==> src/rtl/ras_if.sv <==
// Return-address-stack port bundle between fetch (master) and the predictor (slave).
interface ras_if #(
  parameter int unsigned RAS_DEPTH        = 8,
  parameter int unsigned RAS_TARGET_WIDTH = 12
);
  localparam int unsigned LOG_RAS_DEPTH = $clog2(RAS_DEPTH);

  logic                        push_valid;
  logic [RAS_TARGET_WIDTH-1:0] push_target;
  logic                        pop_valid;
  logic                        restore_valid;
  logic [LOG_RAS_DEPTH-1:0]    restore_index;
  logic [LOG_RAS_DEPTH:0]      restore_count;
  logic [RAS_TARGET_WIDTH-1:0] restore_top_target;
  logic [RAS_TARGET_WIDTH-1:0] pop_target;
  logic [LOG_RAS_DEPTH-1:0]    ras_index;
  logic [LOG_RAS_DEPTH:0]      ras_count;
  logic                        underflow;

  modport master (
    output push_valid, push_target, pop_valid,
    output restore_valid, restore_index, restore_count, restore_top_target,
    input  pop_target, ras_index, ras_count, underflow
  );

  modport slave (
    input  push_valid, push_target, pop_valid,
    input  restore_valid, restore_index, restore_count, restore_top_target,
    output pop_target, ras_index, ras_count, underflow
  );
endinterface

==> src/rtl/ras_predictor.sv <==
// Circular return-address stack with checkpoint restore for branch prediction.
// Optional RAS_TOP_REPAIR_EN: restore also rewrites the checkpointed top entry.
module ras_predictor #(
  parameter int unsigned RAS_DEPTH        = 8,
  parameter int unsigned RAS_TARGET_WIDTH = 12
) (
  input  logic clk,
  input  logic rst,
  ras_if.slave ras
);
  localparam int unsigned LOG_RAS_DEPTH = $clog2(RAS_DEPTH);
  localparam int unsigned CNT_W         = LOG_RAS_DEPTH + 1;

  logic [RAS_TARGET_WIDTH-1:0] entry_q [RAS_DEPTH];
  logic [LOG_RAS_DEPTH-1:0]    ptr_q, ptr_d;
  logic [CNT_W-1:0]            count_q, count_d;
  logic                        underflow_q, underflow_d;
  logic                        wr_en;
  logic [LOG_RAS_DEPTH-1:0]    wr_idx;
  logic [RAS_TARGET_WIDTH-1:0] wr_data;

  // Next-state: restore outranks push/pop; push+pop replaces the top in place.
  always_comb begin
    ptr_d       = ptr_q;
    count_d     = count_q;
    underflow_d = 1'b0;
    wr_en       = 1'b0;
    wr_idx      = ptr_q;
    wr_data     = ras.push_target;
    if (ras.restore_valid) begin
      ptr_d   = ras.restore_index;
      count_d = (ras.restore_count > CNT_W'(RAS_DEPTH)) ? CNT_W'(RAS_DEPTH)
                                                        : ras.restore_count;
`ifdef RAS_TOP_REPAIR_EN
      wr_en   = 1'b1;
      wr_idx  = ras.restore_index;
      wr_data = ras.restore_top_target;
`endif
    end else if (ras.push_valid && ras.pop_valid) begin
      wr_en       = 1'b1;
      underflow_d = (count_q == '0);
    end else if (ras.push_valid) begin
      ptr_d   = ptr_q + LOG_RAS_DEPTH'(1);
      wr_en   = 1'b1;
      wr_idx  = ptr_q + LOG_RAS_DEPTH'(1);
      count_d = (count_q == CNT_W'(RAS_DEPTH)) ? count_q : count_q + CNT_W'(1);
    end else if (ras.pop_valid) begin
      ptr_d       = ptr_q - LOG_RAS_DEPTH'(1);
      count_d     = (count_q != '0) ? count_q - CNT_W'(1) : '0;
      underflow_d = (count_q == '0);
    end
  end

`ifndef RAS_TOP_REPAIR_EN
  // Checkpointed top value only matters when top repair is built in.
  logic unused_restore_top;
  assign unused_restore_top = ^ras.restore_top_target;
`endif

  always_ff @(posedge clk) begin
    if (rst) begin
      ptr_q       <= '0;
      count_q     <= '0;
      underflow_q <= 1'b0;
      for (int i = 0; i < int'(RAS_DEPTH); i++) entry_q[i] <= '0;
    end else begin
      ptr_q       <= ptr_d;
      count_q     <= count_d;
      underflow_q <= underflow_d;
      if (wr_en) entry_q[wr_idx] <= wr_data;
    end
  end

  assign ras.pop_target = entry_q[ptr_q];
  assign ras.ras_index  = ptr_q;
  assign ras.ras_count  = count_q;
  assign ras.underflow  = underflow_q;
endmodule
==> src/flat_wrapper.sv <==
// flat-port wrapper written by rule: the top's interface ports become plain ports
module ras_predictor_flat 
#(
  parameter int unsigned RAS_DEPTH        = 8,
  parameter int unsigned RAS_TARGET_WIDTH = 12
)
  (clk, rst, ras_push_valid, ras_push_target, ras_pop_valid, ras_restore_valid, ras_restore_index, ras_restore_count, ras_restore_top_target, ras_pop_target, ras_ras_index, ras_ras_count, ras_underflow);
  ras_if #(.RAS_DEPTH(RAS_DEPTH), .RAS_TARGET_WIDTH(RAS_TARGET_WIDTH)) ras_i ();
  input  logic clk;
  input  logic rst;
  input wire logic [$bits(ras_i.push_valid)-1:0] ras_push_valid;
  input wire logic [$bits(ras_i.push_target)-1:0] ras_push_target;
  input wire logic [$bits(ras_i.pop_valid)-1:0] ras_pop_valid;
  input wire logic [$bits(ras_i.restore_valid)-1:0] ras_restore_valid;
  input wire logic [$bits(ras_i.restore_index)-1:0] ras_restore_index;
  input wire logic [$bits(ras_i.restore_count)-1:0] ras_restore_count;
  input wire logic [$bits(ras_i.restore_top_target)-1:0] ras_restore_top_target;
  output wire logic [$bits(ras_i.pop_target)-1:0] ras_pop_target;
  output wire logic [$bits(ras_i.ras_index)-1:0] ras_ras_index;
  output wire logic [$bits(ras_i.ras_count)-1:0] ras_ras_count;
  output wire logic [$bits(ras_i.underflow)-1:0] ras_underflow;
  assign ras_i.push_valid = ras_push_valid;
  assign ras_i.push_target = ras_push_target;
  assign ras_i.pop_valid = ras_pop_valid;
  assign ras_i.restore_valid = ras_restore_valid;
  assign ras_i.restore_index = ras_restore_index;
  assign ras_i.restore_count = ras_restore_count;
  assign ras_i.restore_top_target = ras_restore_top_target;
  assign ras_pop_target = ras_i.pop_target;
  assign ras_ras_index = ras_i.ras_index;
  assign ras_ras_count = ras_i.ras_count;
  assign ras_underflow = ras_i.underflow;
  ras_predictor #(.RAS_DEPTH(RAS_DEPTH), .RAS_TARGET_WIDTH(RAS_TARGET_WIDTH)) u_core (.clk(clk), .rst(rst), .ras(ras_i));
endmodule
==> config.mk <==
export PLATFORM = asap7
export DESIGN_NAME = ras_predictor_flat
export DESIGN_NICKNAME = d
export VERILOG_FILES = /design/src/rtl/ras_if.sv /design/src/rtl/ras_predictor.sv /design/src/flat_wrapper.sv
export SDC_FILE = /design/constraint.sdc
export NUM_CORES = 1
export LEC_CHECK = 0
export ABC_AREA = 0
export BUFFER_PORTS_ARGS = -buffer_cell BUFx4_ASAP7_75t_R
export CAP_MARGIN = 0
export CORE_MARGIN = 0.75
export CORE_UTILIZATION = 54
export CORNER = TC
export DETAILED_ROUTE_END_ITERATION = 8
export GPL_ROUTABILITY_DRIVEN = 1
export MAX_ROUTING_LAYER = M5
export PLACE_DENSITY_LB_ADDON = 0.05
export SYNTH_ARGS = -nofsm -noshare
export SYNTH_HDL_FRONTEND = slang
export SYNTH_SLANG_ARGS = --single-unit
==> constraint.sdc <==
# times in ps, capacitances in fF
create_clock -name clk -period 240 [get_ports clk]
set_input_delay 12 -clock clk [delete_from_list [all_inputs] [get_ports clk]]
set_output_delay 12 -clock clk [all_outputs]
set_load 2 [all_outputs]
==> metrics list, run 1 <==
* Worst Reg-to-Reg Cells: 7
* Maximum count of clock buffers along a single path: 2
- Clock root buffer: BUFx4_ASAP7_75t_R
- Derived from the worst setup path, the maximum achievable clock frequency is 3050 MHz.
- For hold timing, the worst endpoint is u_core.ras.ras_count[1]$_SDFFE_PP0P_.
- Number of iterations in the first detailed-routing pass: 4
* Total number of nets in the final design: 758
- The synthesized design contains 107 register bits.
* Synthesized-area fraction occupied by adder cells: 0%
- Fraction of final layout cells with drive strength greater than 1: between 40% and 50%
* Num Clock Sinks: 107
- Counting tap cells, the placed design contains a total of 745 instances.
- Signal arrival time at the worst endpoint: 316 ps
- The worst register-to-register path ends at u_core.entry_q[2][8]$_SDFFCE_PN0P_.
* Worst-case setup slack after placement: -7.49 ps
- Synthesized instance count: 635
- Pin count of the biggest net entering global routing: 85
- In this run the worst hold path is classified as in2reg.
* Share of power burned in combinational logic: about 24%
- Highest-count cells in the layout ignoring fill and taps: DFFHQNx1_ASAP7_75t_R, INVx1_ASAP7_75t_R, OA21x2_ASAP7_75t_R, BUFx4_ASAP7_75t_R, OAI21x1_ASAP7_75t_R
- Final hold viol count: 0
* Syn-to-layout area delta: 17.3%
- The repair_antennas step left the layout with diodes totalling 0.
- The layout has 797 filler cells.
- Via count of the routed design: 6086
- Unique masters post-synth: 37
* Max Cap Viol: 0
* H-Tree Level Count: 3
- STA puts the critical path data required time at roughly 230 ps.
- Setup violations remaining at the end of the flow were counted as 52.
- Remaining global-route overflow: 0
- From bottom edge to top edge, the die measures 13.9 um.
- STA classifies the critical path startpoint as a flop.
* Maximum clock skew at final layout: 4.22 ps
- The die is between 10 and 15 um wide.
- The average instance in the mapped netlist occupies 0.130 um^2.
* Drt wl/cell: 2.28 um
- In this run, the clock network consumes 25.8% of the power.
* Tmin final: 328 ps
- Total power: 0.00114 W
- The synthesized netlist devotes 30.9% of its cell area to compound gates.
- PD cells: 11700 nW/um^2
- Detailed placement finished with a half-perimeter wire length of between 1 and 1.5 mm.
- In this run switching power makes up 28.1% of total power.
* Hold Path Origin: ras_restore_count[3]
* Sequential fraction of design power: between 50% and 60%
* Fin crit share: 137%
* Cell area after synthesis: 82.6 um^2
* Latest clock arrival within the worst-skew pair: approximately 67 ps
- Leak Pwr: 100 nW
* Xor/xnor share of the synthesized area: approximately 1.2%
* Worst max-slew margin expressed relative to the limit: 50.7%
- The internal portion of the total power is 0.000818 W.
- Setup repair after global routing could not meet its margin everywhere.
* Register-to-register path setup slack: -14 ps
- Routability-driven placement congestion ratio: 0.598
- TritonCTS built the clock tree.
- Violations in the final reports: negative setup slack
* Routed via count divided by cell count: 7.45
* Endpoint class of the critical path: output pin
- For this design, the slowest cell found on the critical path is DFFHQNx1_ASAP7_75t_R.
* Simple-gate share of the synthesized area: 19.0%
- Crit path kind: reg2out
- Clock transition time at the flip-flop clock pins of the worst setup and hold paths: 30 ps
- Initial drt markers: 225
- Number of buffers added on ports: between 40 and 50
* Main combinational cell family by area after synthesis: compound AO/OA/AOI/OAI gates
* Slew at the pin with the worst max-slew slack: 158 ps
- Sum of routed wire length over all layers: ~1.9 mm
- Across all setup checks in the final design, the least slack found is -88.0 ps.
* Maximum ir drop on the vdd rail: 0.00352 V
- Global routing used 14.7% of the available tracks.
* Antenna Nets Post-Route: 0
- Total count of max-transition violations in the final report: 0
- Leaving out fill and tap cells, the most frequent cell in the layout is DFFHQNx1_ASAP7_75t_R.
* Starting utilization of the core area: between 50% and 60%
- The core region is 150 um^2.
* Global-route wire length before repair: 2.77 mm
- For this run, the number of Yosys warnings is 1.
* Outcome: finished, violations left
* Largest stage delay on the critical path: 65 ps
* Die footprint: 192 um^2
* Sequential cell area fraction in the yosys report: 37.8%
- In this run the power spent charging and discharging nets is 0.000319 W.
* Cell Rows: 45
* Number of standard cells in the final layout excluding fillers: 817
- The number of nets handed over by synthesis was 671.
- Cells on Worst Hold Path: 5
- Clock tree synthesis inserted a total of 9 buffers.
* Vias in the first global route: 5575
- Walking the worst path, the cells encountered are INVx1 > BUFx4f > BUFx3 > OAI21x1 > AO21x1 > OA21x2 > BUFx4.
- Reg-to-reg startpoint: u_core.ras.ras_index[0]$_SDFFE_PP0P_
- Count of boundary I/O pins: 56
- Peak fanout along the critical path: 10
* Post-route DRC: 0
-- worst max-delay path: cells and delay by family (launching register included) --
family	cells	cell delay, ps
buffers and inverters	4	122
DFF	1	65
AOI/OAI and AO/OA	3	58
-- timing repair --
item                                   in CTS  in global routing
cloned                                      4                  7
setup endpoints to repair                  44                 84
hold buffers                               38                  0
setup buffers                               2                  7
resized for setup                          13                 41
endpoints found under the hold margin     106                  0
pin swaps                                  16                 34
-- area by class of cell --
class | count | area [um^2] | area share [%]
Multi-Input combinational cell | 394 | 43.6 | 45.0
Clock buffer | 16 | 1.74 | 1.79
Tap cell | 90 | 2.62 | 2.71
Timing Repair Buffer | 133 | 14.2 | 14.6
Sequential cell | 107 | 31.2 | 32.3
Inverter | 77 | 3.47 | 3.58
-- worst max-delay path by stage --
stage                                         start                                   to  slack, ps  cells after the start
3_3_place_gp   u_core.ras.ras_index[0]$_SDFFE_PP0P_   u_core.entry_q[2][5]$_SDFFCE_PN0P_         -4                      7
4_1_cts                                        flop                    ras_pop_target[7]        -79                      6
6_report                                       flop                    ras_pop_target[2]        -88                      7
3_5_place_dp   u_core.ras.ras_index[0]$_SDFFE_PP0P_   u_core.entry_q[2][4]$_SDFFCE_PN0P_         -7                      7
2_1_floorplan  u_core.ras.ras_index[0]$_SDFFE_PP0P_  u_core.entry_q[1][10]$_SDFFCE_PN0P_         -1                      7
5_1_grt                                        flop                    ras_pop_target[2]        -97                      7
-- per-stage QoR --
step           hold WS, ps  TNS, ps  utilization [%]  instance area (um^2)
3_3_place_gp          39.9    -11.8             58.8                  88.0
4_1_cts               2.08    -1014             62.5                  93.5
2_1_floorplan         20.2    -9.63                -                  82.7
5_1_grt               2.64    -1661             64.7                  96.8
3_5_place_dp          40.1    -49.2             58.8                  88.0
6_report              4.62    -1244             64.7                  96.8
-- metal layers --
layer,track usage [%],up-vias,share of wire (%),wire length [um]
M1,-,2355,-,-
M2,26.9,3333,39,728
M3,23.4,372,50,936
M4,1.77,26,9.3,174
M5,2.54,0,1.4,26
M6,-,0,0,0
M7,-,-,0,0
-- power groups by stage --
| stage | sequential [W] | clock, W | combinational (W) |
|---|---|---|---|
| 3_5_place_dp | 0.000591 | 0 | 0.000242 |
| 2_1_floorplan | 0.000586 | 0 | 0.000182 |
| 4_1_cts | 0.000568 | 0.000293 | 0.000257 |
| 6_report | 0.000568 | 0.000293 | 0.000276 |
| 5_1_grt | 0.000570 | 0.000309 | 0.000287 |
| 3_3_place_gp | 0.000591 | 0 | 0.000240 |
-- cells in the mapped netlist, drive strengths merged --
master	n	area, um^2
AOI21	2	0.233
OR3	40	3.50
AND3	8	0.714
OAI21	49	5.72
OR2	13	1.14
OR4	2	0.204
AO32	14	1.63
AO21	63	5.74
NOR3	24	3.85
AOI221	1	0.204
OA21	62	6.33
NAND2	43	3.76
NAND3	1	0.292
AO221	2	0.292
AND4	7	0.714
XOR2	2	0.335
DFFHQN	107	31.2
OAI22	1	0.146
XNOR2	4	0.642
INV	77	3.46
OA211	45	5.25
AND2	5	0.496
BUF	57	5.72
AND5	2	0.583
NOR2	4	0.408
-- state kept, by name (all words and copies together), names as in the netlist, named ones only --
name,flops
u_core.ras.underflow,1
u_core.ras.ras_count,4
u_core.entry_q,96
u_core.ras.ras_index,3
-- logic make-up (layout without fill, tap and decap cells) --
group / after synthesis / after routing
buf+inv: 134 / 226
simple gates: 149 / 149
flops: 107 / 107
compound gates: 239 / 239
xor+xnor: 6 / 6
Note: power is estimated with default switching activity, not from simulation.
==> run 2, diff against run 1 <==
ABC_AREA = 1   (was 0)
CORE_UTILIZATION = 55   (was 54)
==> run 2 against run 1 <==
  * The run still ends with negative setup slack unresolved
  * Routed wire length increased by 11%
  * Setup slack gained 15 ps
  * Power grew 17%
  * Clock power up 20%
  * Clock skew increased by 1.5 ps
  * Sequential power decreased by 2%
  * First-iteration DRC count fell by 59%
==> metrics list, run 2 <==
* Die footprint: 206 um^2 (+7.0%)
- The checks that failed: negative setup slack.
- Worst Hold Class: in2reg
- Unrepaired setup endpoints after global routing: true
- Ranked by total cell area, the synthesized netlist is headed by DFFHQNx1_ASAP7_75t_R, OAI21x1_ASAP7_75t_R, NAND3x1_ASAP7_75t_R, AO21x1_ASAP7_75t_R, NAND3x2_ASAP7_75t_R.
* Initial drt markers: 93 (-59%)
* Final hold viol count: 0 (unchanged)
- The number of failing setup endpoints in the final timing report is 108 (+110%).
- The clock latency on the worst-skew pair was 69 ps (+2 ps).
- Nets in the synthesized netlist: 645 (-3.9%)
* Register name with the most flops: u_core.entry_q
* Width of the die: 14.3 um (+3.5%)
- The number of vias per cell was 7.41 (-0.56%).
- The internal power component came to 0.000899 W (+9.9%).
- The share of the synthesized netlist area taken by xor and xnor gates is 1.24% (+0.054 points).
- Portion of total power attributed to the clock network: 26.6% (+0.8 points)
- Num Clock Sinks: 107 (unchanged)
- The critical path in this run is classified as reg2out.
- From synthesis to final layout, the design area changed by 23.4%.
- The final-layout worst hold slack is 2.40 ps (-2.22 ps).
- The final worst setup slack came to -72.6 ps (+15.4 ps).
- Synthesized instance count: 609 (-4.1%)
- The final global-route overflow total came to 0 (unchanged).
- The switching share of power came to 32.5% (+4.4 points).
- The post-CTS clock slew at the launch and capture registers of the worst setup and hold paths came to 34 ps (+4 ps).
- Yosys reg bits: 107 (unchanged)
- The transition time of the tightest slew-check pin is 117 ps (-40.8 ps).
- Combined area of the multi-input logic cells: 54.0 um^2 (+24%)
- The number of warning messages in the yosys log was 1 (unchanged).
- The maximum number of pins on one net before global-route repair is 25 (-71%).
* H-Tree Level Count: 3 (unchanged)
* Total GRT Usage: 16.7% (+2.0 points)
- Placeable core region: 162 um^2 (+8.6%)
* Sum of negative setup slack: -4655 ps (-3411 ps)
* Unique masters post-synth: 31 (-16%)
* Post-route DRC: 0 (unchanged)
* Total number of nets in the final design: 776 (+2.4%)
- Required time at the worst-slack endpoint: 228 ps (about the same)
- Worst-case setup slack after placement: -36.6 ps (-29.1 ps)
- The remaining antenna violation count is 0 (unchanged).
* Cell Rows: 47 (+4.4%)
- Sequential cell area fraction in the yosys report: 34.4% (-3.4 points)
- The power density over cell area was 11900 nW/um^2 (+1.1%).
- The via count is 6215 (+2.1%).
- Starting utilization of the core area: 55.9% (+0.69 points)
- The worst hold path begins at ras_push_target[6].
- The critical path data arrival time is 301 ps (-15 ps).
- Simple-gate share of the synthesized area: 26.0% (+7.0 points)
* Maximum ir drop on the vdd rail: 0.00499 V (+42%)
* Switching Power: 0.000432 W (+35%)
* Number of iterations in the first detailed-routing pass: 4 (unchanged)
- The static power due to leakage came to 107 nW (+6.9%).
* Fraction of the mapped netlist area in compound gates: 28.9% (-2.0 points)
- Commonest non-fill, non-tap cell in the layout: AO21x1_ASAP7_75t_R
- The half-perimeter wire length after detailed placement came to 1.35 mm (+26%).
* Share of power burned in combinational logic: 31.6% (+7.4 points)
* # fillers: 827 (+3.8%)
* Vertical die dimension: 14.3 um (+3.5%)
- Flip-flop and latch area: 31.2 um^2 (-0.14%)
- Crit path launch type: flop
* Endpoint class of the critical path: output pin
- Counting instances in the post-synthesis netlist gives the leading cell types as AO21x1_ASAP7_75t_R, OAI21x1_ASAP7_75t_R, DFFHQNx1_ASAP7_75t_R.
- The detail-routed net length per standard cell was 2.47 um (+8.0%).
- Worst max-slew margin expressed relative to the limit: 63.5% (+13 points)
- Fraction of final layout cells with drive strength greater than 1: 36.6% (-7.4 points)
- Total count of max-transition violations in the final report: 0 (unchanged)
* Count of boundary I/O pins: 56 (unchanged)
- Max reg flops: 96 (unchanged)
- Highest clock rate: 3200 MHz (+4.9%)
- Highest-count cells in the layout ignoring fill and taps: AO21x1_ASAP7_75t_R, OAI21x1_ASAP7_75t_R, DFFHQNx1_ASAP7_75t_R, NAND3x1_ASAP7_75t_R, BUFx3_ASAP7_75t_R
- Fraction of synthesis flops using an asynchronous set or reset pin: 0% (unchanged)
- Synthesized-area fraction occupied by adder cells: 0% (unchanged)
- The final critical-path required period was 313 ps (-15.4 ps).
* Fin crit share: 130% (-6.4 points)
- Prevailing post-synth register cell: DFFHQNx1_ASAP7_75t_R
* Maximum count of clock buffers along a single path: 2 (unchanged)
- The number of global-route vias before repair is 6116 (+9.7%).
- Yosys instantiated no cell more often than AO21x1_ASAP7_75t_R.
- Max Cap Viol: 0 (unchanged)
- The startpoint identified for the worst register-to-register timing path is u_core.ras.ras_index[1]$_SDFFE_PP0P_.
- Sequential fraction of design power: 41.8% (-8.2 points)
* Clock root buffer: BUFx4_ASAP7_75t_R
- Share of the synthesized area in the top cell type: 34.4% (-3.4 points)
- The biggest area contributor in the post-synthesis netlist is DFFHQNx1_ASAP7_75t_R.
- Maximum clock skew at final layout: 5.69 ps (+1.48 ps)
* Cell area after synthesis: 90.7 um^2 (+9.9%)
- Sum of routed wire length over all layers: 2.07 mm (+11%)
* CTS tree: built
* Diode insertion count for antenna repair: 0 (unchanged)
- The largest fanout on the critical path was 8 (-2).
- Number of buffers added on ports: 43 (unchanged)
- Synthesized area per cell: 0.149 um^2 (+15%)
* CTS Buf Count: 9 (unchanged)
- Main combinational cell family by area after synthesis: compound AO/OA/AOI/OAI gates
- Outcome: finished, violations left
- Global-route wire length before repair: 3.28 mm (+18%)
- The routability-driven placement congestion ratio came to 0.615 (+2.8%).
[run 2: cell count changes after synthesis, moves of 23 or more]
cell / delta
AO21x1_ASAP7_75t_R: +78
INVx1_ASAP7_75t_R: -57
NAND3x1_ASAP7_75t_R: +79
NOR3x1_ASAP7_75t_R: -23
OA211x2_ASAP7_75t_R: -45
OA21x2_ASAP7_75t_R: -55
OAI21x1_ASAP7_75t_R: +64
OR3x1_ASAP7_75t_R: -35
[run 2: critical path: stages (launching register included)]
cell	delay (ps)
DFFHQNx1_ASAP7_75t_R	60
BUFx3_ASAP7_75t_R	25
INVx5_ASAP7_75t_R	13
BUFx12f_ASAP7_75t_R	21
AO21x1_ASAP7_75t_R	22
AO21x1_ASAP7_75t_R	22
AO21x1_ASAP7_75t_R	24
NAND2x1_ASAP7_75t_R	18
BUFx4f_ASAP7_75t_R	22
[run 2: worst paths after layout]
check	end	slack (ps)	cells past startpoint
hold reg to reg	u_core.entry_q[7][0]$_SDFFCE_PN0P_	50	1
setup / recovery	ras_pop_target[4]	-73	8
hold / removal	u_core.entry_q[0][6]$_SDFFCE_PN0P_	2	4
setup reg to reg	u_core.entry_q[4][5]$_SDFFCE_PN0P_	-49	8
[run 2: through the flow]
stage	instance area (um^2)	utilization (%)	power [W]	instances
4_1_cts	112	68.8	0.00133	836
3_5_place_dp	101	62.2	0.000935	768
6_report	112	69.0	0.00133	839
5_1_grt	112	69.0	0.00136	839
2_1_floorplan	91.9	-	0.000856	609
3_3_place_gp	101	62.2	0.000933	768
[run 2: final cells by class]
cell class | count | share of cell area, %
Inverter | 21 | 1.12
Tap cell | 94 | 2.45
Clock buffer | 13 | 1.73
Clock inverter | 3 | 0.443
Sequential cell | 107 | 27.9
Timing Repair Buffer | 180 | 18.2
Multi-Input combinational cell | 421 | 48.2
[run 2: logic make-up (layout without fill, tap and decap cells)]
kind of cell | after synthesis | in the layout
AO/OA/AOI/OAI | 257 | 257
AND/OR/NAND/NOR | 157 | 157
XOR/XNOR | 7 | 7
buffers and inverters | 81 | 217
flip-flops | 107 | 107
[run 2: routing by layer]
layer / GRT usage, % / wire length [um] / up-vias
M1: - / - / 2341
M2: 29.1 / 762 / 3475
M3: 27.2 / 1070 / 354
M4: 3.46 / 193 / 45
M5: 2.24 / 39 / 0
M6: - / 0 / 0
M7: - / 0 / -
[run 2: timing repair]
action                     in CTS  in global routing
hold buffers                   26                  3
hold endpoints to repair      106                  4
resized for setup              72                  0
pin swaps                      45                 10
setup endpoints to repair     109                112
cloned                         11                  0
setup buffers                  15                  0
[run 2: power by group through the flow]
| stage | Sequential [W] | Clock [W] | Combinational (W) |
|---|---|---|---|
| after floorplan | 0.000580 | 0 | 0.000276 |
| after global placement | 0.000580 | 0 | 0.000353 |
| after detailed placement | 0.000581 | 0 | 0.000355 |
| after CTS | 0.000557 | 0.000353 | 0.000420 |
| after global routing | 0.000558 | 0.000369 | 0.000436 |
| final | 0.000557 | 0.000353 | 0.000421 |
==> run 3, diff against run 2 <==
BUFFER_PORTS_ARGS = default   (was -buffer_cell BUFx4_ASAP7_75t_R)
CORE_UTILIZATION = 58   (was 55)
DONT_BUFFER_PORTS = 1   (was default)
==> run 3 against run 2 <==
  * The run still ends with negative setup slack unresolved
  * Fmax grew 3.4%
  * Critical path depth shrank 1
  * Clock skew shrank 1.0 ps
  * Sequential share of layout area shrank 0.15 points
  * Via count grew 0.47%
  * Final cell count shrank 3.5%
  * Non-clock buffer count shrank 27
  * Die area shrank 4.6%
  * First-iteration DRC count shrank 7.5%
  * Register-to-register slack lost 6 ps
  * Combinational power grew 2%
  * Routed wire length grew 1.7%
  * Critical path type unchanged
  * Critical endpoint is now ras_pop_target[1]
  * Largest cell class unchanged
==> metrics list, run 3 (same netlist as run 2, synthesis figures left out) <==
* Outcome: finished, violations left
- Violations in the final reports: negative setup slack
- The final worst setup slack is -62.2 ps (+10.4 ps).
* Num Clock Sinks: 107 (unchanged)
- Global-route wire length before repair: 2.94 mm (-10%)
- Peak fanout along the critical path: 8 (unchanged)
- The chip height came to 14.0 um (-2.3%).
* Leak Pwr: 107 nW (+0.19%)
- The global routing usage summed across all routing layers came to 15.7% (-0.99 points).
- Worst max-slew margin expressed relative to the limit: 62.5% (-0.99 points)
- Starting utilization of the core area: 58.6% (+2.7 points)
- Crit path launch type: flop
* Remaining global-route overflow: 0 (unchanged)
* Reg-to-reg startpoint: u_core.ras.ras_index[1]$_SDFFE_PP0P_
- The final antenna diode count came to 0 (unchanged).
* Sum of routed wire length over all layers: 2.11 mm (+1.7%)
- Commonest non-fill, non-tap cell in the layout: AO21x1_ASAP7_75t_R
- The fraction of the cycle the final worst path needs was 126% (-4.3 points).
- The critical path data arrival time was 290 ps (-10 ps).
- The max-slew violation count came to 0 (unchanged).
* Wire length on M4: 210 um (+8.8%)
- Routability-driven placement congestion ratio: 0.617 (+0.33%)
* Total number of nets in the final design: 749 (-3.5%)
* Hold Path Origin: ras_pop_valid
- Post-DP HPWL: 1.24 mm (-8.2%)
* Cell Rows: 46 (-2.1%)
- CTS Buf Count: 9 (unchanged)
- Worst Hold Class: in2reg
- Routed via count divided by cell count: 7.71 (+4.1%)
- Tmin final: 302 ps (-10.4 ps)
- Unrepaired setup endpoints after global routing: true
- Pin count of the biggest net entering global routing: 49 (+96%)
- The number of global-route vias before repair came to 5632 (-7.9%).
* M3 Routed Length: 1.07 mm (-0.84%)
* Via count of the routed design: 6244 (+0.47%)
* Setup-violating endpoint count in the final report: 109 (+0.93%)
- Latest clock arrival within the worst-skew pair: 67 ps (-2 ps)
* Syn-to-layout area delta: 24.1%
- The critical path is of the reg2out type.
* Die footprint: 196 um^2 (-4.6%)
* Register name with the most flops: u_core.entry_q
- Highest-count cells in the layout ignoring fill and taps: AO21x1_ASAP7_75t_R, OAI21x1_ASAP7_75t_R, DFFHQNx1_ASAP7_75t_R, NAND3x2_ASAP7_75t_R, BUFx2_ASAP7_75t_R
* Antenna Nets Post-Route: 0 (unchanged)
- The worst setup path is captured at an output pin.
- Total power: 0.00132 W (-1.1%)
- The final core utilization came to 72.7% (+3.7 points).
- The I/O pin count is 56 (unchanged).
- The detail-routed net length per standard cell is 2.60 um (+5.4%).
- Fraction of final layout cells with drive strength greater than 1: 37.5% (+0.82 points)
- The deepest clock path buffer count is 2 (unchanged).
* Max reg flops: 96 (unchanged)
- The power density over cell area came to 11700 nW/um^2 (-1.6%).
- Initial drt markers: 86 (-7.5%)
- Width of the die: 14.0 um (-2.3%)
- Clock root buffer: BUFx4_ASAP7_75t_R
- The number of remaining DRC errors was 0 (unchanged).
- Slew at the pin with the worst max-slew slack: 120 ps (+3.18 ps)
- CTS tree: built
* Required time at the worst-slack endpoint: 228 ps (about the same)
* Placeable core region: 155 um^2 (-4.6%)
* H-Tree Level Count: 3 (unchanged)
- The detailed router used layers up to and including M5.
* Number of buffers added on ports: 0 (-100%)
- The worst setup skew after layout came to 4.69 ps (-1.01 ps).
* Clock transition time at the flip-flop clock pins of the worst setup and hold paths: 30 ps (-4 ps)
- Highest clock rate: 3310 MHz (+3.4%)
- The length of the first detailed-routing pass in iterations is 2 (-2).
- Maximum ir drop on the vdd rail: 0.00382 V (-23%)
- Final hold viol count: 0 (unchanged)
- Max Cap Viol: 0 (unchanged)
- The wire length the detailed router placed on M2 was 804 um (+5.5%).
-- run 3: cell types whose count changed in the layout (fill, tap and decap cells not counted), sizes merged --
cell / delta
CKINVDC: -1
BUF: -26
-- run 3: layer usage --
layer,track usage (%),vias up
M1,-,2269
M2,28.8,3554
M3,24.9,389
M4,2.78,32
M5,1.99,0
M6,-,0
M7,-,-
-- run 3: area by class of cell --
class | instances | area, um^2
fillers | 677 | 42.3
inverters | 21 | 1.27
flip-flops and latches | 107 | 31.2
multi-input cells | 421 | 56.8
repair buffers | 153 | 18.7
clock buffers | 14 | 1.91
clock inverters | 2 | 0.146
well taps | 92 | 2.68
-- run 3: path summary, 6_finish.rpt --
path	end	depth (start not counted)	slack [ps]
worst max-delay path	ras_pop_target[1]	7	-62
worst min register to register	u_core.entry_q[3][3]$_SDFFCE_PN0P_	1	49
worst max register to register	u_core.entry_q[2][10]$_SDFFCE_PN0P_	8	-55
worst min-delay path	u_core.ras.underflow$_SDFF_PP0_	4	5
-- run 3: critical path, stage by stage (launching register included) --
cell	delay [ps]
DFFHQNx1_ASAP7_75t_R	61
BUFx3_ASAP7_75t_R	26
INVx5_ASAP7_75t_R	14
BUFx6f_ASAP7_75t_R	24
AO21x1_ASAP7_75t_R	22
AO21x1_ASAP7_75t_R	22
AO21x1_ASAP7_75t_R	28
NAND2x1_ASAP7_75t_R	24
-- run 3: power breakdown --
part,switching [W],internal [W],total (W),leakage (nW)
combinational,0.000246,0.000183,0.000430,81.1
sequential,0.0000108,0.000545,0.000556,23.5
clock,0.000175,0.000156,0.000330,2.69
total,0.000432,0.000884,0.00132,107
-- run 3: stage by stage --
step | setup WS, ps | TNS [ps] | instance area (um^2) | hold WS (ps) | std cells
6_report | -62.2 | -4765 | 113 | 5.02 | 810
3_5_place_dp | -34.0 | -2915 | 94.0 | 9.70 | 699
3_3_place_gp | -30.9 | -2693 | 94.0 | 9.25 | 699
2_1_floorplan | -22.8 | -1838 | 91.9 | 8.35 | 609
5_1_grt | -73.9 | -5563 | 113 | 0.749 | 810
4_1_cts | -51.8 | -3242 | 102 | 0.998 | 776
-- run 3: repair_timing --
item,4_1_cts,5_1_grt
setup endpoints to repair,108,108
pin swaps,33,35
resized for setup,24,93
endpoints found under the hold margin,107,1
gates cloned,3,16
hold buffers,52,1
setup buffers,6,19
